$ cat src/rtl/sobel_frame_ctrl_pkg.sv
// sobel_pkg: shared definitions for the sobel frame controller.
//   PIX_W      - pixel width
//   BORDER_VAL - value written to pixels on the frame border
//   state_e    - frame sequencer state encoding
package sobel_pkg;

    localparam int PIX_W = 8;
    localparam logic [PIX_W-1:0] BORDER_VAL = '0;

    typedef enum logic [1:0] {
        ST_IDLE  = 2'd0,
        ST_RUN   = 2'd1,
        ST_DRAIN = 2'd2,
        ST_DONE  = 2'd3
    } state_e;

endpackage

$ cat src/rtl/sobel_frame_ctrl_if.sv
// sobel_frame_ctrl_if: all non-clock/reset signals of the frame controller.
//   master : controller view (drives core inputs, sink stream, status)
//   slave  : environment view (source, sobel core, sink, control)
//   Source : start, valid_in, pixel_in
//   Core   : core_valid_in/core_pixel_in (to core), core_valid_out/core_pixel_out (from core)
//   Sink   : valid_out, pixel_out, sof_out, eol_out, eof_out
//   Status : busy, done, drop_err, tmo_err
interface sobel_frame_ctrl_if;
    import sobel_pkg::*;

    logic             start;
    logic             valid_in;
    logic [PIX_W-1:0] pixel_in;
    logic             core_valid_in;
    logic [PIX_W-1:0] core_pixel_in;
    logic             core_valid_out;
    logic [PIX_W-1:0] core_pixel_out;
    logic             valid_out;
    logic [PIX_W-1:0] pixel_out;
    logic             sof_out;
    logic             eol_out;
    logic             eof_out;
    logic             busy;
    logic             done;
    logic             drop_err;
    logic             tmo_err;

    modport master (
        input  start, valid_in, pixel_in, core_valid_out, core_pixel_out,
        output core_valid_in, core_pixel_in, valid_out, pixel_out,
               sof_out, eol_out, eof_out, busy, done, drop_err, tmo_err
    );

    modport slave (
        output start, valid_in, pixel_in, core_valid_out, core_pixel_out,
        input  core_valid_in, core_pixel_in, valid_out, pixel_out,
               sof_out, eol_out, eof_out, busy, done, drop_err, tmo_err
    );

endinterface

$ cat src/rtl/sobel_frame_ctrl_pos_counter.sv
// sobel_pos_counter: raster position counter (col, row) for one frame.
//   clk, rst     : clock, synchronous active-high reset
//   clr_i        : return to (0,0)
//   adv_i        : advance one pixel; holds once the last pixel is reached
//   col_o, row_o : current position
//   col_last_o   : col == IMG_W-1
//   last_o       : position is the final pixel of the frame
module sobel_pos_counter #(
    parameter int IMG_W = 640,
    parameter int IMG_H = 480
) (
    input  logic                     clk,
    input  logic                     rst,
    input  logic                     clr_i,
    input  logic                     adv_i,
    output logic [$clog2(IMG_W)-1:0] col_o,
    output logic [$clog2(IMG_H)-1:0] row_o,
    output logic                     col_last_o,
    output logic                     last_o
);
    localparam int CW = $clog2(IMG_W);
    localparam int RW = $clog2(IMG_H);
    localparam logic [CW-1:0] COL_MAX = CW'(IMG_W - 1);
    localparam logic [RW-1:0] ROW_MAX = RW'(IMG_H - 1);

    logic [CW-1:0] col_q, col_d;
    logic [RW-1:0] row_q, row_d;

    assign col_last_o = (col_q == COL_MAX);
    assign last_o     = col_last_o && (row_q == ROW_MAX);
    assign col_o      = col_q;
    assign row_o      = row_q;

    always_comb begin
        col_d = col_q;
        row_d = row_q;
        if (clr_i) begin
            col_d = '0;
            row_d = '0;
        end else if (adv_i && !last_o) begin
            // saturate on the final pixel so a stray advance cannot wrap the frame
            if (col_last_o) begin
                col_d = '0;
                row_d = row_q + 1'b1;
            end else begin
                col_d = col_q + 1'b1;
            end
        end
    end

    always_ff @(posedge clk) begin
        if (rst) begin
            col_q <= '0;
            row_q <= '0;
        end else begin
            col_q <= col_d;
            row_q <= row_d;
        end
    end

endmodule

$ cat src/rtl/sobel_frame_ctrl.sv
// sobel_frame_ctrl: frame sequencer around the sobel pixel core.
//   clk, rst : clock, synchronous active-high reset
//   bus      : sobel_frame_ctrl_if.master (source, core, sink, status)
// Admits exactly IMG_W*IMG_H pixels into the core after a start in IDLE,
// drains the core, masks border pixels to BORDER_VAL and emits sof/eol/eof
// with a one-cycle registered output path.
module sobel_frame_ctrl
    import sobel_pkg::*;
#(
    parameter int IMG_W     = 640,
    parameter int IMG_H     = 480,
    parameter int DRAIN_TMO = 64
) (
    input  logic                clk,
    input  logic                rst,
    sobel_frame_ctrl_if.master  bus
);
    localparam int CW = $clog2(IMG_W);
    localparam int RW = $clog2(IMG_H);
    localparam int TW = $clog2(DRAIN_TMO + 1);
    localparam logic [TW-1:0] TMO_LAST = TW'(DRAIN_TMO - 1);
    localparam logic [RW-1:0] ROW_MAX  = RW'(IMG_H - 1);

    state_e state_q, state_d;

    logic             start_acc, in_acc, out_acc, tmo_hit;
    logic             in_last;
    logic [CW-1:0]    in_unused_col;
    logic [RW-1:0]    in_unused_row;
    logic             in_unused_col_last;
    logic [CW-1:0]    out_col;
    logic [RW-1:0]    out_row;
    logic             out_col_last, out_last, out_border;

    logic [TW-1:0]    tmr_q, tmr_d;
    logic             out_done_q, out_done_d;
    logic             drop_q, drop_d;
    logic             tmo_q, tmo_d;
    logic             vld_q, sof_q, eol_q, eof_q;
    logic [PIX_W-1:0] pix_q, pix_d;

    assign start_acc = bus.start && (state_q == ST_IDLE);
    assign in_acc    = bus.valid_in && (state_q == ST_RUN);
    // once the final output is counted, later core strobes belong to no frame
    assign out_acc   = bus.core_valid_out && !out_done_q &&
                       ((state_q == ST_RUN) || (state_q == ST_DRAIN));

    sobel_pos_counter #(.IMG_W(IMG_W), .IMG_H(IMG_H)) u_in_pos (
        .clk        (clk),
        .rst        (rst),
        .clr_i      (start_acc),
        .adv_i      (in_acc),
        .col_o      (in_unused_col),
        .row_o      (in_unused_row),
        .col_last_o (in_unused_col_last),
        .last_o     (in_last)
    );

    sobel_pos_counter #(.IMG_W(IMG_W), .IMG_H(IMG_H)) u_out_pos (
        .clk        (clk),
        .rst        (rst),
        .clr_i      (start_acc),
        .adv_i      (out_acc),
        .col_o      (out_col),
        .row_o      (out_row),
        .col_last_o (out_col_last),
        .last_o     (out_last)
    );

    assign out_border = (out_row == '0) || (out_row == ROW_MAX) ||
                        (out_col == '0) || out_col_last;

    always_comb begin
        state_d = state_q;
        tmo_hit = 1'b0;
        case (state_q)
            ST_IDLE:  if (bus.start) state_d = ST_RUN;
            ST_RUN:   if (in_acc && in_last) state_d = ST_DRAIN;
            ST_DRAIN: begin
                // out_done_q is registered, so done lands one cycle after eof
                if (out_done_q) begin
                    state_d = ST_DONE;
                end else if (!bus.core_valid_out && (tmr_q == TMO_LAST)) begin
                    tmo_hit = 1'b1;
                    state_d = ST_DONE;
                end
            end
            ST_DONE:  state_d = ST_IDLE;
            default:  state_d = ST_IDLE;
        endcase
    end

    always_comb begin
        tmr_d      = ((state_q == ST_DRAIN) && !bus.core_valid_out) ? tmr_q + 1'b1 : '0;
        out_done_d = start_acc ? 1'b0 : (out_done_q || (out_acc && out_last));
        tmo_d      = start_acc ? 1'b0 : (tmo_q || tmo_hit);
        // a pixel dropped on the arming cycle still counts as dropped
        drop_d     = start_acc ? 1'b0 : drop_q;
        if (bus.valid_in && (state_q != ST_RUN)) drop_d = 1'b1;
        pix_d      = pix_q;
        if (out_acc) pix_d = out_border ? BORDER_VAL : bus.core_pixel_out;
    end

    always_ff @(posedge clk) begin
        if (rst) begin
            state_q    <= ST_IDLE;
            tmr_q      <= '0;
            out_done_q <= 1'b0;
            drop_q     <= 1'b0;
            tmo_q      <= 1'b0;
            vld_q      <= 1'b0;
            sof_q      <= 1'b0;
            eol_q      <= 1'b0;
            eof_q      <= 1'b0;
            pix_q      <= '0;
        end else begin
            state_q    <= state_d;
            tmr_q      <= tmr_d;
            out_done_q <= out_done_d;
            drop_q     <= drop_d;
            tmo_q      <= tmo_d;
            vld_q      <= out_acc;
            sof_q      <= out_acc && (out_col == '0) && (out_row == '0);
            eol_q      <= out_acc && out_col_last;
            eof_q      <= out_acc && out_last;
            pix_q      <= pix_d;
        end
    end

    assign bus.core_valid_in = in_acc;
    assign bus.core_pixel_in = bus.pixel_in;
    assign bus.valid_out     = vld_q;
    assign bus.pixel_out     = pix_q;
    assign bus.sof_out       = sof_q;
    assign bus.eol_out       = eol_q;
    assign bus.eof_out       = eof_q;
    assign bus.busy          = (state_q != ST_IDLE);
    assign bus.done          = (state_q == ST_DONE);
    assign bus.drop_err      = drop_q;
    assign bus.tmo_err       = tmo_q;

endmodule

$ cat src/flat_wrapper.sv
// flat-port wrapper written by rule: the top's interface ports become plain ports
module sobel_frame_ctrl_flat import sobel_pkg::*;
#(
    parameter int IMG_W     = 640,
    parameter int IMG_H     = 480,
    parameter int DRAIN_TMO = 64
)
  (clk, rst, bus_start, bus_valid_in, bus_pixel_in, bus_core_valid_out, bus_core_pixel_out, bus_core_valid_in, bus_core_pixel_in, bus_valid_out, bus_pixel_out, bus_sof_out, bus_eol_out, bus_eof_out, bus_busy, bus_done, bus_drop_err, bus_tmo_err);
  sobel_frame_ctrl_if bus_i ();
  input  logic clk;
  input  logic rst;
  input wire logic [$bits(bus_i.start)-1:0] bus_start;
  input wire logic [$bits(bus_i.valid_in)-1:0] bus_valid_in;
  input wire logic [$bits(bus_i.pixel_in)-1:0] bus_pixel_in;
  input wire logic [$bits(bus_i.core_valid_out)-1:0] bus_core_valid_out;
  input wire logic [$bits(bus_i.core_pixel_out)-1:0] bus_core_pixel_out;
  output wire logic [$bits(bus_i.core_valid_in)-1:0] bus_core_valid_in;
  output wire logic [$bits(bus_i.core_pixel_in)-1:0] bus_core_pixel_in;
  output wire logic [$bits(bus_i.valid_out)-1:0] bus_valid_out;
  output wire logic [$bits(bus_i.pixel_out)-1:0] bus_pixel_out;
  output wire logic [$bits(bus_i.sof_out)-1:0] bus_sof_out;
  output wire logic [$bits(bus_i.eol_out)-1:0] bus_eol_out;
  output wire logic [$bits(bus_i.eof_out)-1:0] bus_eof_out;
  output wire logic [$bits(bus_i.busy)-1:0] bus_busy;
  output wire logic [$bits(bus_i.done)-1:0] bus_done;
  output wire logic [$bits(bus_i.drop_err)-1:0] bus_drop_err;
  output wire logic [$bits(bus_i.tmo_err)-1:0] bus_tmo_err;
  assign bus_i.start = bus_start;
  assign bus_i.valid_in = bus_valid_in;
  assign bus_i.pixel_in = bus_pixel_in;
  assign bus_i.core_valid_out = bus_core_valid_out;
  assign bus_i.core_pixel_out = bus_core_pixel_out;
  assign bus_core_valid_in = bus_i.core_valid_in;
  assign bus_core_pixel_in = bus_i.core_pixel_in;
  assign bus_valid_out = bus_i.valid_out;
  assign bus_pixel_out = bus_i.pixel_out;
  assign bus_sof_out = bus_i.sof_out;
  assign bus_eol_out = bus_i.eol_out;
  assign bus_eof_out = bus_i.eof_out;
  assign bus_busy = bus_i.busy;
  assign bus_done = bus_i.done;
  assign bus_drop_err = bus_i.drop_err;
  assign bus_tmo_err = bus_i.tmo_err;
  sobel_frame_ctrl #(.IMG_W(IMG_W), .IMG_H(IMG_H), .DRAIN_TMO(DRAIN_TMO)) u_core (.clk(clk), .rst(rst), .bus(bus_i));
endmodule
$ cat config.mk
export PLATFORM = asap7
export DESIGN_NAME = sobel_frame_ctrl_flat
export DESIGN_NICKNAME = d
export VERILOG_FILES = /design/src/rtl/sobel_frame_ctrl_pkg.sv /design/src/rtl/sobel_frame_ctrl_if.sv /design/src/rtl/sobel_frame_ctrl_pos_counter.sv /design/src/rtl/sobel_frame_ctrl.sv /design/src/flat_wrapper.sv
export SDC_FILE = /design/constraint.sdc
export NUM_CORES = 1
export LEC_CHECK = 0
export ABC_AREA = 0
export BUFFER_PORTS_ARGS = -buffer_cell BUFx2_ASAP7_75t_R
export CAP_MARGIN = 20
export CORE_MARGIN = 3
export CORE_UTILIZATION = 57
export CORNER = TC
export CTS_CLUSTER_SIZE = 10
export DETAILED_ROUTE_END_ITERATION = 6
export PLACE_DENSITY_LB_ADDON = 0.15
export SETUP_SLACK_MARGIN = 20.0
export SLEW_MARGIN = 5
export SYNTH_ARGS = -nofsm -noshare
export SYNTH_HDL_FRONTEND = slang
export SYNTH_SLANG_ARGS = --single-unit
$ cat constraint.sdc
# times in ps, capacitances in fF
create_clock -name clk -period 750 [get_ports clk]
set_input_delay 112.5 -clock clk [delete_from_list [all_inputs] [get_ports clk]]
set_output_delay 112.5 -clock clk [all_outputs]
set_load 3 [all_outputs]
$ cat asap7_excerpts/config.mk
# Excerpt of asap7/config.mk
# The design's config.mk overrides what is set with ?=.
export DONT_USE_CELLS          = *x1p*_ASAP7* *xp*_ASAP7*
export DONT_USE_CELLS          += SDF* ICG*
export MIN_ROUTING_LAYER       ?= M2
export MIN_CLK_ROUTING_LAYER   ?= M4
export MAX_ROUTING_LAYER       ?= M7
$ cat asap7_excerpts/tech.lef
# Excerpt of asap7/lef/asap7_tech_1x_201209.lef
LAYER M1
  TYPE ROUTING ;
  DIRECTION VERTICAL ;
  PITCH 0.036 ;
  WIDTH 0.018 ;
END M1
LAYER M2
  TYPE ROUTING ;
  DIRECTION HORIZONTAL ;
  WIDTH 0.018 ;
  PITCH 0.045 0.036 ;
END M2
LAYER M3
  TYPE ROUTING ;
  DIRECTION VERTICAL ;
  PITCH 0.036 ;
  WIDTH 0.018 ;
END M3
LAYER M4
  TYPE ROUTING ;
  DIRECTION HORIZONTAL ;
  PITCH 0.048 ;
  WIDTH 0.024 ;
END M4
LAYER M5
  TYPE ROUTING ;
  DIRECTION VERTICAL ;
  PITCH 0.048 ;
  WIDTH 0.024 ;
END M5
LAYER M6
  TYPE ROUTING ;
  DIRECTION HORIZONTAL ;
  PITCH 0.064 ;
  WIDTH 0.032 ;
END M6
LAYER M7
  TYPE ROUTING ;
  DIRECTION VERTICAL ;
  PITCH 0.064 ;
  WIDTH 0.032 ;
  TYPE ROUTING ;
  DIRECTION VERTICAL ;
END M7
# Excerpt of asap7/lef/asap7sc7p5t_28_R_1x_220121a.lef
SITE asap7sc7p5t
  CLASS CORE ;
  SIZE 0.054 BY 0.270 ;
END asap7sc7p5t
$ cat asap7_excerpts/setRC.tcl
# Excerpt of asap7/setRC.tcl
# kohm/um and fF/um, for estimates until the routed wires are extracted.
set_layer_rc -layer M2 -resistance 4.62311E-02 -capacitance 1.84542E-01
set_layer_rc -layer M3 -resistance 3.63251E-02 -capacitance 1.53955E-01
set_layer_rc -layer M4 -resistance 2.03083E-02 -capacitance 1.89434E-01
set_layer_rc -layer M5 -resistance 1.93005E-02 -capacitance 1.71593E-01
set_layer_rc -layer M6 -resistance 1.18619E-02 -capacitance 1.76146E-01
set_layer_rc -layer M7 -resistance 1.25311E-02 -capacitance 1.47030E-01
set_wire_rc -signal -resistance 3.23151E-02 -capacitance 1.73323E-01
set_wire_rc -clock -resistance 5.13971E-02 -capacitance 1.44549E-01
$ cat asap7_excerpts/cells.lib
/* Parts of the Liberty data used for synthesis and timing (excerpt, values as in the source). It
   holds, for a selection of cell families, the type with the most instances after synthesis (run
   1). It also covers part of the worst setup path after synthesis (run 1). Delay tables are given
   for some arcs of that path, cut to the rows and columns near its slews and loads. Of an arc's
   conditions, only those that set its delay on the path are kept. All files have the units and
   conditions of the first. Everything else is left out. */
/* asap7/lib/NLDM/asap7sc7p5t_INVBUF_RVT_TT_nldm_220122.lib.gz */
library (asap7sc7p5t_INVBUF_RVT_TT_nldm_211120) {
  delay_model : table_lookup;
  capacitive_load_unit (1,ff);
  leakage_power_unit : "1pW";
  time_unit : "1ps";
  voltage_unit : "1V";
  input_threshold_pct_fall : 50;
  input_threshold_pct_rise : 50;
  nom_temperature : 25;
  nom_voltage : 0.7;
  output_threshold_pct_fall : 50;
  output_threshold_pct_rise : 50;
  slew_lower_threshold_pct_fall : 10;
  slew_lower_threshold_pct_rise : 10;
  slew_upper_threshold_pct_fall : 90;
  slew_upper_threshold_pct_rise : 90;
  operating_conditions (PVT_0P7V_25C) {
    process : 1;
    temperature : 25;
    voltage : 0.7;
  }
  cell (INVx1_ASAP7_75t_R) {
    area : 0.04374;
    leakage_power () {
      value : 51.1588;
    }
    pin (Y) {
      direction : output;
      function : "!A";
      max_capacitance : 46.08;
    }
    pin (A) {
      direction : input;
      capacitance : 0.619928;
    }
  }
}
/* asap7/lib/NLDM/asap7sc7p5t_SEQ_RVT_TT_nldm_220123.lib */
library (asap7sc7p5t_SEQ_RVT_TT_nldm_220123) {
  cell (DFFHQNx1_ASAP7_75t_R) {
    area : 0.2916;
    leakage_power () {
      value : 229.737;
    }
    pin (QN) {
      direction : output;
      function : "IQN";
      max_capacitance : 46.08;
    }
    pin (CLK) {
      direction : input;
      capacitance : 0.474736;
    }
    pin (D) {
      direction : input;
      capacitance : 0.558822;
    }
    ff (IQN,IQNN) {
      clocked_on : "CLK";
      next_state : "!D";
    }
  }
}
/* asap7/lib/NLDM/asap7sc7p5t_SIMPLE_RVT_TT_nldm_211120.lib.gz */
library (asap7sc7p5t_SIMPLE_RVT_TT_nldm_211120) {
  lu_table_template (delay_template_7x7_x1) {
    variable_1 : input_net_transition;
    variable_2 : total_output_net_capacitance;
  }
  cell (AND2x2_ASAP7_75t_R) {
    area : 0.08748;
    pin (Y) {
      direction : output;
      function : "(A * B)";
      max_capacitance : 92.16;
      timing () {
        related_pin : "B";
        timing_sense : positive_unate;
        timing_type : combinational;
        cell_rise (delay_template_7x7_x1) {
          index_1 ("5, 10");
          index_2 ("1.44, 2.88, 5.76");
          values ( \
            "19.3874, 22.9997, 29.2926", \
            "21.042, 24.6474, 30.9179" \
          );
        }
      }
    }
    pin (A) {
      direction : input;
      capacitance : 0.483326;
    }
    pin (B) {
      direction : input;
      capacitance : 0.526322;
    }
  }
  cell (AND3x1_ASAP7_75t_R) {
    area : 0.08748;
    leakage_power () {
      value : 100.76;
    }
    pin (Y) {
      direction : output;
      function : "(A * B * C)";
      max_capacitance : 46.08;
    }
    pin (A) {
      direction : input;
      capacitance : 0.589755;
    }
    pin (B) {
      direction : input;
      capacitance : 0.553015;
    }
    pin (C) {
      direction : input;
      capacitance : 0.55229;
    }
  }
  cell (NAND2x1_ASAP7_75t_R) {
    area : 0.08748;
    pin (Y) {
      direction : output;
      function : "(!A) + (!B)";
      max_capacitance : 46.08;
      timing () {
        related_pin : "B";
        timing_sense : negative_unate;
        timing_type : combinational;
        cell_fall (delay_template_7x7_x1) {
          index_1 ("5, 10");
          index_2 ("2.88, 5.76, 11.52");
          values ( \
            "12.8212, 21.0656, 37.5115", \
            "14.4145, 22.6994, 39.1016" \
          );
        }
      }
    }
    pin (A) {
      direction : input;
      capacitance : 0.990183;
    }
    pin (B) {
      direction : input;
      capacitance : 0.990331;
    }
  }
  cell (OR3x1_ASAP7_75t_R) {
    area : 0.08748;
    pin (Y) {
      direction : output;
      function : "(A) + (B) + (C)";
      max_capacitance : 46.08;
      timing () {
        related_pin : "B";
        timing_sense : positive_unate;
        timing_type : combinational;
        cell_fall (delay_template_7x7_x1) {
          index_1 ("10, 20, 40");
          index_2 ("2.88, 5.76");
          values ( \
            "38.094, 48.3869", \
            "40.4876, 50.7821", \
            "45.0603, 55.3883" \
          );
        }
      }
    }
    pin (A) {
      direction : input;
      capacitance : 0.591509;
    }
    pin (B) {
      direction : input;
      capacitance : 0.553062;
    }
    pin (C) {
      direction : input;
      capacitance : 0.553348;
    }
  }
  cell (OR5x1_ASAP7_75t_R) {
    area : 0.11664;
    pin (Y) {
      direction : output;
      function : "(A) + (B) + (C) + (D) + (E)";
      max_capacitance : 46.08;
      timing () {
        related_pin : "E";
        timing_sense : positive_unate;
        timing_type : combinational;
        cell_fall (delay_template_7x7_x1) {
          index_1 ("20, 40");
          index_2 ("1.44, 2.88, 5.76, 11.52");
          values ( \
            "52.9409, 60.2208, 72.0801, 92.6114", \
            "56.1852, 63.4548, 75.3126, 95.836" \
          );
        }
      }
    }
    pin (A) {
      direction : input;
      capacitance : 0.516661;
    }
    pin (B) {
      direction : input;
      capacitance : 0.469667;
    }
    pin (C) {
      direction : input;
      capacitance : 0.468006;
    }
    pin (D) {
      direction : input;
      capacitance : 0.468636;
    }
    pin (E) {
      direction : input;
      capacitance : 0.505944;
    }
  }
  cell (XOR2x2_ASAP7_75t_R) {
    area : 0.16038;
    pin (Y) {
      direction : output;
      function : "(A * !B) + (!A * B)";
      max_capacitance : 92.16;
      timing () {
        related_pin : "B";
        timing_sense : negative_unate;
        timing_type : combinational;
        when : "A";
        cell_rise (delay_template_7x7_x1) {
          index_1 ("20, 40");
          index_2 ("1.44, 2.88");
          values ( \
            "37.7394, 41.5295", \
            "43.6157, 47.4716" \
          );
        }
      }
    }
    pin (A) {
      direction : input;
      capacitance : 0.920837;
    }
    pin (B) {
      direction : input;
      capacitance : 0.972031;
    }
  }
}
## Cells and area after synthesis (run 1), for the excerpt's cell types

Instances and area:

| cell type | count | area of all instances (µm²) |
|---|---|---|
| DFFHQNx1 | 62 | 18.079 |
| INVx1 | 53 | 2.318 |
| AND3x1 | 30 | 2.624 |
| AND2x2 | 24 | 2.100 |
| OR3x1 | 19 | 1.662 |
| NAND2x1 | 11 | 0.962 |
| OR5x1 | 10 | 1.166 |
| XOR2x2 | 4 | 0.642 |
| other types (21) | 137 | 15.178 |
| all cells | 350 | 44.731 |

## Worst setup path after synthesis (run 1), arc by arc

OpenSTA, ideal clock, no wires.

| launch | value |
|---|---|
| path kind | input port to flip-flop |
| arrival at the input port | 112.5 ps |

Arcs:

| cell type | arc | edges | input slew (ps) | output load (fF) | cell delay (ps) |
|---|---|---|---|---|---|
| NAND2x1 | B->Y | rise->fall | 0.0 | 3.34 | 12.5 |
| OR3x1 | B->Y | fall->fall | 26.1 | 3.19 | 43.0 |
| OR5x1 | E->Y | fall->fall | 28.2 | 3.01 | 62.1 |
| XOR2x2 | B->Y | fall->rise | 32.4 | 0.53 | 39.0 |
| AND2x2 | B->Y | rise->rise | 9.4 | 0.56 | 18.6 |

| at the end point | value |
|---|---|
| arrival time | 287.7 ps |
| data required time | 732.6 ps |
| setup slack | 444.9 ps |

==> results by group, run 1 <==
STA
  • Final setup viols: 0
  • Final Cycle Share: 48.9%
  • Min cycle time layout: 367 ps
  • Final hold violations: 0
  • Skew final: 6.32 ps
  • RSZ-0062 raised after global routing: no
  • Setup TNS: 0 ps
  • Max frequency: 2720 MHz
  • Slew Limit Fails: 0
  • Worst Tran Pin Value: 127 ps
  • Max_slew headroom: 60.5%
  • Hold_ws: 54.4 ps

Die
  • Starting density of the core: 60.7%
  • Num rows: 31
  • Die Wd: 14.9 µm
  • CORE AREA: 73.7 µm²
  • Die area: 221 µm²
  • I/O pin count: 46
  • Die Y: 14.9 µm

Logic synthesis
  • Synth Net Count: 371
  • Warnings from Yosys: 1
  • Syn Area/Cell: 0.128 µm²
  • Ranking of synthesized cells by area: DFFHQNx1 40%, AND3x1 5.9%, INVx1 5.2%
  • Cell count after synthesis: 350
  • Synth unique cells: 29
  • Synthesized area: 44.7 µm²
  • Yosys reg bits: 62
  • Sequential fraction of the synthesis area: 40.4%
  • Synth top area share: 40.4%
  • Yosys top cell by area: DFFHQNx1

Clock network
  • Clock root buffer: BUFx2
  • # resized after CTS: 0
  • Setup bufs post-CTS: 0
  • Sink Count: 62
  • Worst-path clk slew: 34 ps
  • CTS Buf Count: 9
  • CTS H-tree lvls: 3
  • Post-CTS Hold Fix Bufs: 0
  • CTS tree: done
  • Worst skew pair latency: 63 ps
  • Clock buffer depth: 2

Job
  • Max Cap Viol: 0

Drt
  • Initial DRT Pass Iterations: 3
  • WL/cell: 1.77 µm
  • Initial DRC Count: 61
  • Vias/cell: 7.00
  • Antenna-violating nets left: 0
  • Wire length on M3: 335 µm
  • Via Count: 3043
  • DRT M2 WL: 367 µm
  • DR WL M4: 54 µm
  • Final WL: 771 µm
  • # DRC: 0

Cells and area
  • Fillcell total: 379
  • Finished Layout Cells: 435
  • Layout cell share with drive strength beyond 1: 29.2%
  • Area grow syn2layout: 9.84%
  • Leading cell types in the layout, fill and taps excluded: 62 x DFFHQNx1, 53 x INVx1, 38 x BUFx2
  • Commonest non-fill, non-tap cell in the layout: DFFHQNx1
  • Nets: 389
  • Diodes inserted: 0

Setup path
  • Register-to-register setup slack: 424 ps
  • CP cell instances: INVx1 -> AND3x1 -> BUFx2
  • CP max FO: 8
  • R2r worst-path depth: 5
  • Worst R2R End: u_core.u_out_pos.col_o[3]$_SDFFE_PP0P_
  • Levels on crit path: 3
  • WP data required: 638 ps
  • Critical Path Start Type: flop
  • Crit. End Element: output pin
  • WP data arrival: 254 ps
  • Critical Path Start: u_core.state_q[0]$_SDFFE_PP0P_
  • CP delay by family, top: flip-flops
  • CP max-delay cell: DFFHQNx1
  • Worst flop-to-flop path startpoint: u_core.u_out_pos.row_o[4]$_SDFFE_PP0P_
  • Kind of critical path: reg2out
  • WP buf/inv: 2
  • Worst Setup EP: bus_core_valid_in
  • Crit path largest cell delay: 83 ps

Placement
  • Placed Cells: 419
  • Final Wtd Congestion: 0.538
  • Input/output buffers: 29
  • Dpl hpwl: 557 µm

Global routing
  • Number of global-route vias before repair: 2645
  • Grt total ovfl: 0
  • First-pass GRT wire length: 1260 µm
  • Pin count of the biggest net entering global routing: 33
  • GRT Overall Usage: 4.15%

Pwr
  • Pwr/cell area: 4010 mW/mm²
  • Pleak: 0.0455 µW
  • Maximum VDD drop: 1.42 mV

Outcome
  • Outcome: completed

Worst hold path
  • Worst Min Path Start: u_core.bus.tmo_err$_SDFF_PP0_
  • Worst hold path cell count: 1
  • Hold Crit Class: reg2reg
==> logic make-up after synthesis <==
logic type	after synthesis	share of synthesized area, %
xor gates and xnor gates	18	6.52
buffers and inverters	75	9.03
and+or+nand+nor	144	31.3
DFF	62	40.4
AOI/OAI and AO/OA	51	12.7
==> how the worst min path moves through the flow <==
stage and end:
2_1_floorplan u_core.bus.tmo_err$_SDFF_PP0_, 3_3_place_gp u_core.bus.tmo_err$_SDFF_PP0_, 3_5_place_dp u_core.bus.tmo_err$_SDFF_PP0_, 4_1_cts u_core.bus.tmo_err$_SDFF_PP0_
5_1_grt u_core.bus.tmo_err$_SDFF_PP0_, 6_report u_core.bus.tmo_err$_SDFF_PP0_
==> where the power goes <==
group          total (µW)  internal [µW]  switching [µW]
sequential           98.4           97.6           0.765
combinational        8.55           3.10            5.43
clock                90.1           52.9            37.1
==> registers in the layout (all words and copies together), names as in the netlist <==
signal / count
u_core.bus.drop_err: 1
u_core.bus.eof_out: 1
u_core.bus.eol_out: 1
u_core.bus.pixel_out: 8
u_core.bus.sof_out: 1
u_core.bus.tmo_err: 1
u_core.bus.valid_out: 1
u_core.out_done_q: 1
u_core.state_q: 2
u_core.tmr_q: 7
u_core.u_in_pos.col_o: 10
u_core.u_in_pos.row_o: 9
u_core.u_out_pos.col_o: 10
u_core.u_out_pos.row_o: 9
==> cells in the mapped netlist <==
cell / number
OR5x1: 10
AO32x1: 9
BUFx6f: 1
BUFx2: 18
OR2x2: 4
INVx1: 53
OR4x1: 12
NAND2x1: 11
NAND3x1: 1
OR3x1: 19
AOI21x1: 7
XNOR2x2: 12
AND2x4: 1
AND5x1: 4
XNOR2x1: 2
AO21x1: 6
AND4x1: 13
NOR2x1: 8
BUFx3: 3
OA21x2: 12
NOR3x1: 7
AOI211x1: 1
AO221x1: 1
AND2x2: 24
XOR2x2: 4
AND3x1: 30
DFFHQNx1: 62
OA211x2: 7
OAI21x1: 8
==> metal layers <==
metal  vias to the layer above  part of all wire (%)  GRT usage (%)
M4                          23                   7.0          0.943
M3                         170                    43           7.25
M7                           -                     0              0
M6                           0                     0         0.0270
M2                        1610                    48           10.7
M1                        1238                     -              -
M5                           2                   1.9           1.21
==> final cells by class <==
| class | instances | area (µm²) | area share (%) |
|---|---|---|---|
| timing repair buffer | 29 | 2.11 | 4.30 |
| tap | 62 | 1.81 | 3.68 |
| multi-input combinational | 213 | 22.6 | 46.0 |
| sequential | 62 | 18.1 | 36.8 |
| clock inverter | 2 | 0.146 | 0.297 |
| inverter | 53 | 2.32 | 4.72 |
| clock buffer | 14 | 2.06 | 4.18 |
==> metrics by stage <==
| stage | total power [µW] | worst slack [ps] | util [%] | instance area [µm²] |
|---|---|---|---|---|
| CTS | 198 | 383 | 66.7 | 49.1 |
| detailed placement | 111 | 392 | 63.7 | 46.9 |
| finish | 197 | 383 | 66.7 | 49.1 |
| global route | 201 | 372 | 66.7 | 49.1 |
| floorplan | 111 | 445 | - | 44.7 |
| global placement | 111 | 396 | 63.7 | 46.9 |
Power figures use the tool's default switching activity.
==> run 2: changes to the inputs <==
- ABC_AREA: 0 -> 1
- clock period: 750 -> 340 ps (I/O delays scaled with it)
==> run 2 against run 1 <==
  * Combinational power rose to 13 times the previous value
  * Design area up 22%
  * Wire length up 14%
  * Clock power rose to 2.5 times the previous value
  * Synthesized cell count up 26%
  * Hold slack worse by 48 ps
  * Critical endpoint is now u_core.u_in_pos.col_o[3]$_SDFFE_PP0P_
==> results by group, run 2 <==
STA
  • Skew final: 5.82 ps
  • Max frequency: 3290 MHz
  • Min cycle time layout: 304 ps
  • RSZ-0062 raised after global routing: no
  • Final setup viols: 0
  • Worst Tran Pin Value: 128 ps
  • Max_slew headroom: 60.1%
  • Slew Limit Fails: 0
  • Final WS setup: 36.5 ps
  • Final hold violations: 0
  • Final Cycle Share: 89.3%
  • Setup TNS: 0 ps

Cells and area
  • Layout cell share with drive strength beyond 1: 24.6%
  • Area of the multi-input gates: 31.3 µm²
  • Fillcell total: 487
  • Commonest non-fill, non-tap cell in the layout: INVx1
  • Leading cell types in the layout, fill and taps excluded: 65 x INVx1, 64 x NAND2x1, 62 x DFFHQNx1
  • FF+latch area: 18.1 µm²
  • Nets: 488
  • Diodes inserted: 0
  • Area grow syn2layout: 10.5%
  • Post-route cell area: 59.7 µm²
  • Final Util: 65.4%

Setup path
  • Crit. End Element: flop
  • Worst flop-to-flop path startpoint: u_core.u_in_pos.col_o[0]$_SDFFE_PP0P_
  • Kind of critical path: reg2reg
  • CP max-delay cell: DFFHQNx1
  • CP delay by family, top: simple AND/OR/NAND/NOR gates
  • Worst R2R End: u_core.u_in_pos.col_o[3]$_SDFFE_PP0P_
  • Crit path largest cell delay: 75 ps
  • Critical Path Start Type: flop
  • WP data arrival: 354 ps
  • WP data required: 391 ps
  • R2r worst-path depth: 8
  • WP buf/inv: 1
  • CP max FO: 14
  • Register-to-register setup slack: 36 ps
  • CP cell instances: NOR2x2 -> NAND3x2 -> NOR2x1 -> NAND2x2 -> NAND2x2 -> INVx1 -> AO21x1 -> NOR2x1

Clock network
  • CTS H-tree lvls: 3
  • Setup bufs post-CTS: 0
  • Clock root buffer: BUFx2
  • # resized after CTS: 0
  • CTS Buf Count: 9
  • Sink Count: 62
  • Clock buffer depth: 2
  • Worst-path clk slew: 34 ps
  • Post-CTS Hold Fix Bufs: 0
  • CTS tree: done
  • Worst skew pair latency: 64 ps

Global routing
  • Pin count of the biggest net entering global routing: 31
  • Grt total ovfl: 0
  • GRT Overall Usage: 4.40%
  • Number of global-route vias before repair: 3197
  • First-pass GRT wire length: 1450 µm

Worst hold path
  • Worst hold path cell count: 2
  • Hold Crit Class: in2reg
  • Hold endpoint: u_core.bus.drop_err$_SDFFE_PP0P_
  • Worst Min Path Start: bus_valid_in

Drt
  • Wire length on M3: 431 µm
  • WL/cell: 1.62 µm
  • DR WL M4: 50 µm
  • Final WL: 878 µm
  • Initial DRC Count: 51
  • Via Count: 3366
  • Vias/cell: 6.21
  • Initial DRT Pass Iterations: 3
  • # DRC: 0
  • Antenna-violating nets left: 0
  • DRT M2 WL: 361 µm

Placement
  • Worst slack at placement: 40.4 ps
  • Input/output buffers: 29
  • Dpl hpwl: 677 µm
  • Final Wtd Congestion: 0.527
  • Placed cell areas: 57.2 µm²

Pwr
  • Maximum VDD drop: 4.07 mV
  • Pleak: 0.0526 µW
  • Pwr/cell area: 9490 mW/mm²

Logic synthesis
  • Cell count after synthesis: 440
  • Synthesized area: 54.0 µm²
  • Yosys top cell by area: DFFHQNx1
  • Syn Area/Cell: 0.123 µm²
  • Yosys reg bits: 62
  • Synth unique cells: 32
  • Top cells by count, synth: 65 x INVx1, 64 x NAND2x1, 62 x DFFHQNx1
  • Dominant synthesized flop cell: DFFHQNx1
  • Post-synth ARST share: 0%
  • Synth Net Count: 461
  • Sequential fraction of the synthesis area: 33.5%
  • Top-count cell post-synth: INVx1
  • Ranking of synthesized cells by area: DFFHQNx1 33%, NAND2x1 10%, AOI21x1 9.5%
  • Synth top area share: 33.5%
  • Warnings from Yosys: 1

Die
  • I/O pin count: 46
  • Starting density of the core: 59.2%
  • Die Wd: 15.7 µm
  • Num rows: 35
  • Die area: 248 µm²
  • CORE AREA: 91.3 µm²
  • Die Y: 15.7 µm

Job
  • Max Cap Viol: 0

Outcome
  • Outcome: completed
[run 2: changes by cell type after synthesis, sizes merged, moves of 8 or more]
cell	change
XNOR2	-13
NAND3	+13
AND2	-16
OR3	-17
OR4	-12
XOR2	+11
OR5	-10
AND3	-15
NOR2	+48
AO32	-8
AO21	+9
NAND2	+61
INV	+16
AOI21	+37
[run 2: worst reg2reg max path, stage delays in order (launching register included)]
cell      delay (ps)
DFFHQNx1          75
NOR2x2            30
NAND3x2           20
NOR2x1            26
NAND2x2           19
NAND2x2           38
INVx1             38
AO21x1            34
NOR2x1            11
[run 2: worst max-delay path by stage]
stage               slack [ps]                                     end                                   start  cells after the start
finish                      36   u_core.u_in_pos.col_o[3]$_SDFFE_PP0P_   u_core.u_in_pos.col_o[0]$_SDFFE_PP0P_                      8
global route                22   u_core.u_in_pos.col_o[3]$_SDFFE_PP0P_   u_core.u_in_pos.col_o[0]$_SDFFE_PP0P_                      8
CTS                         35   u_core.u_in_pos.col_o[3]$_SDFFE_PP0P_   u_core.u_in_pos.col_o[0]$_SDFFE_PP0P_                      8
detailed placement          40   u_core.u_in_pos.col_o[3]$_SDFFE_PP0P_   u_core.u_in_pos.col_o[0]$_SDFFE_PP0P_                      8
global placement            42   u_core.u_in_pos.col_o[3]$_SDFFE_PP0P_   u_core.u_in_pos.col_o[0]$_SDFFE_PP0P_                      8
floorplan                   57  u_core.u_out_pos.col_o[9]$_SDFFE_PP0P_  u_core.u_out_pos.col_o[0]$_SDFFE_PP0P_                     11
[run 2: cells by family (layout without fill, tap and decap cells)]
group / Yosys count / after routing / share of synthesized area, %
buf+inv: 88 / 120 / 8.58
compound gates: 90 / 90 / 18.7
simple gates: 184 / 184 / 34.5
xor+xnor: 16 / 16 / 4.75
flops: 62 / 62 / 33.5
[run 2: final cells by class]
cell class | instances | area share (%)
Clock inverter | 1 | 0.122
Sequential cell | 62 | 30.3
Inverter | 69 | 5.20
Timing Repair Buffer | 35 | 4.42
Multi-Input combinational cell | 290 | 52.5
Tap cell | 70 | 3.42
Clock buffer | 15 | 4.10
[run 2: metal layers]
metal / up-vias / global-route usage (%) / part of all wire [%]
M2: 1771 / 9.68 / 41
M3: 117 / 8.67 / 49
M7: - / 0 / 0
M1: 1434 / - / -
M6: 0 / 0.0244 / 0
M5: 2 / 1.54 / 4.0
M4: 42 / 1.43 / 5.7
[run 2: where the power goes]
| part | leakage (µW) | internal [µW] | switching, µW |
|---|---|---|---|
| clock network | 0.00352 | 142 | 83.9 |
| registers | 0.0136 | 224 | 7.49 |
| logic | 0.0355 | 33.4 | 75.8 |
| total | 0.0526 | 400 | 167 |
[run 2: metrics by stage]
stage               std cells  hold WS, ps  power, µW
floorplan                 440         57.4        338
global placement          526         60.0        350
detailed placement        526         59.9        351
CTS                       542         5.47        569
global route              542         1.75        581
finish                    542         6.71        567
==> run 3: changes to the inputs <==
--- a/config.mk
+++ b/config.mk
@@ -17,2 +17,3 @@
 export SETUP_SLACK_MARGIN = 20.0
+export SKIP_LAST_GASP = 1
 export SLEW_MARGIN = 5
==> constraint.sdc (replaced) <==
# times in ps, capacitances in fF
create_clock -name clk -period 340 [get_ports clk]
set_input_delay 102 -clock clk [delete_from_list [all_inputs] [get_ports clk]]
set_output_delay 102 -clock clk [all_outputs]
set_load 3 [all_outputs]
==> run 3 against run 2 <==
  * Die area unchanged
  * Fmax decreased by 2.0%
  * Design area decreased by 0.90%
  * Total power decreased by 12%
  * Critical endpoint is now bus_busy
  * Largest power group unchanged
==> results by group, run 3 (synthesis results as in run 2) <==
STA
  • Max frequency: 3230 MHz
  • Min cycle time layout: 310 ps
  • RSZ-0062 raised after global routing: yes
  • Final setup viols: 0
  • Final Cycle Share: 91.1%
  • Worst Tran Pin Value: 127 ps
  • Skew final: 7.01 ps
  • Final hold violations: 0
  • Setup TNS: 0 ps
  • Hold_ws: 58.3 ps
  • Slew Limit Fails: 0
  • Max_slew headroom: 60.4%

Global routing
  • Number of global-route vias before repair: 3258
  • First-pass GRT wire length: 1470 µm
  • Grt total ovfl: 0
  • GRT Overall Usage: 4.47%
  • Pin count of the biggest net entering global routing: 31

Job
  • Max Cap Viol: 0

Clock network
  • Clock buffer depth: 2
  • Clock root buffer: BUFx2
  • CTS tree: done
  • Sink Count: 62
  • CTS H-tree lvls: 3
  • CTS Buf Count: 9
  • Post-CTS Hold Fix Bufs: 0
  • Worst skew pair latency: 64 ps
  • Worst-path clk slew: 34 ps

Worst hold path
  • Worst Min Path Start: bus_valid_in
  • Hold Crit Class: in2reg
  • Hold endpoint: u_core.bus.drop_err$_SDFFE_PP0P_
  • Worst hold path cell count: 2

Drt
  • Initial DRT Pass Iterations: 2
  • Final WL: 879 µm
  • Via Count: 3386
  • Antenna-violating nets left: 0
  • # DRC: 0
  • WL/cell: 1.61 µm
  • Vias/cell: 6.21
  • Initial DRC Count: 47

Pwr
  • Pleak: 0.0517 µW
  • Maximum VDD drop: 3.32 mV
  • Pwr/cell area: 8400 mW/mm²

Cells and area
  • Area grow syn2layout: 9.50%
  • Leading cell types in the layout, fill and taps excluded: 64 x INVx1, 64 x NAND2x1, 62 x DFFHQNx1
  • Layout cell share with drive strength beyond 1: 25.3%
  • Fillcell total: 520
  • Nets: 492
  • Post-route cell area: 59.2 µm²
  • Finished Layout Cells: 545
  • Final Util: 64.8%
  • Diodes inserted: 0

Setup path
  • Kind of critical path: reg2out
  • Critical Path Start Type: flop
  • Worst flop-to-flop path startpoint: u_core.u_in_pos.col_o[0]$_SDFFE_PP0P_
  • CP max FO: 4
  • WP data arrival: 208 ps
  • R2r worst-path depth: 8
  • Register-to-register setup slack: 35 ps
  • WP data required: 238 ps
  • Crit. End Element: output pin
  • Worst R2R End: u_core.u_in_pos.col_o[3]$_SDFFE_PP0P_

Placement
  • Input/output buffers: 29
  • Dpl hpwl: 678 µm
  • Placed Cells: 526
  • Final Wtd Congestion: 0.554
  • Placed cell areas: 57.3 µm²

Outcome
  • Outcome: completed

Die
  • Num rows: 35
  • Die Y: 15.7 µm
  • Die area: 248 µm²
  • Die Wd: 15.7 µm
  • Starting density of the core: 59.2%
  • CORE AREA: 91.3 µm²
  • I/O pin count: 46
==> run 3: cell count changes in the layout (fill, tap and decap cells not counted), sizes merged <==
| cell | delta |
|---|---|
| INV | +1 |
| BUF | +2 |
==> run 3: worst max-delay path, stage by stage, from the launching register on <==
cell      delay (ps)
DFFHQNx1          69
BUFx3             29
AND2x4            21
INVx2              6
BUFx3             19
==> run 3: stage by stage <==
stage                     total power, µW  setup slack, ps
final                                 497             30.2
after global routing                  513             18.4
after CTS                             495             20.2
after detailed placement              352             33.2
after global placement                351             39.3
after floorplan                       338             52.5
==> run 3: cell type report <==
cell class | instances | area [µm²] | area share, %
multi-input combinational | 290 | 31.4 | 53.0
timing repair buffer | 39 | 3.06 | 5.17
sequential | 62 | 18.1 | 30.5
inverter | 69 | 3.12 | 5.27
clock buffer | 13 | 1.34 | 2.27
clock inverter | 2 | 0.146 | 0.246
tap | 70 | 2.04 | 3.45
==> run 3: what timing repair did <==
item,in CTS,in global routing
gates cloned,0,0
endpoints found under the setup margin,1,2
resized for setup,0,3
pin swaps,1,2
setup buffers,3,1
==> run 3: how the worst max path moves through the flow <==
| stage | slack [ps] | from | end | cells past startpoint |
|---|---|---|---|---|
| after floorplan | 52 | rst | u_core.u_in_pos.col_o[7]$_SDFFE_PP0P_ | 6 |
| after CTS | 20 | u_core.state_q[1]$_SDFFE_PP0P_ | bus_busy | 4 |
| after global placement | 39 | bus_valid_in | u_core.u_in_pos.col_o[1]$_SDFFE_PP0P_ | 7 |
| after global routing | 18 | u_core.state_q[1]$_SDFFE_PP0P_ | bus_busy | 4 |
| final | 30 | u_core.state_q[1]$_SDFFE_PP0P_ | bus_busy | 4 |
| after detailed placement | 33 | bus_valid_in | u_core.u_in_pos.col_o[3]$_SDFFE_PP0P_ | 7 |
==> run 3: metal layers <==
metal,share of wire [%],track usage (%),up-vias,wire (µm)
M2,43,9.96,1807,377
M5,4.9,2.03,2,43
M7,0,0,-,0
M6,0,0.0244,0,0
M3,47,8.42,93,414
M1,-,-,1441,-
M4,5.0,1.35,43,44
==> run 3: power by group <==
part / switching, µW / leakage [µW] / internal [µW] / total [µW]
sequential: 5.67 / 0.0136 / 224 / 230
combinational: 79.4 / 0.0364 / 40.8 / 120
clock: 78.7 / 0.00176 / 68.4 / 147
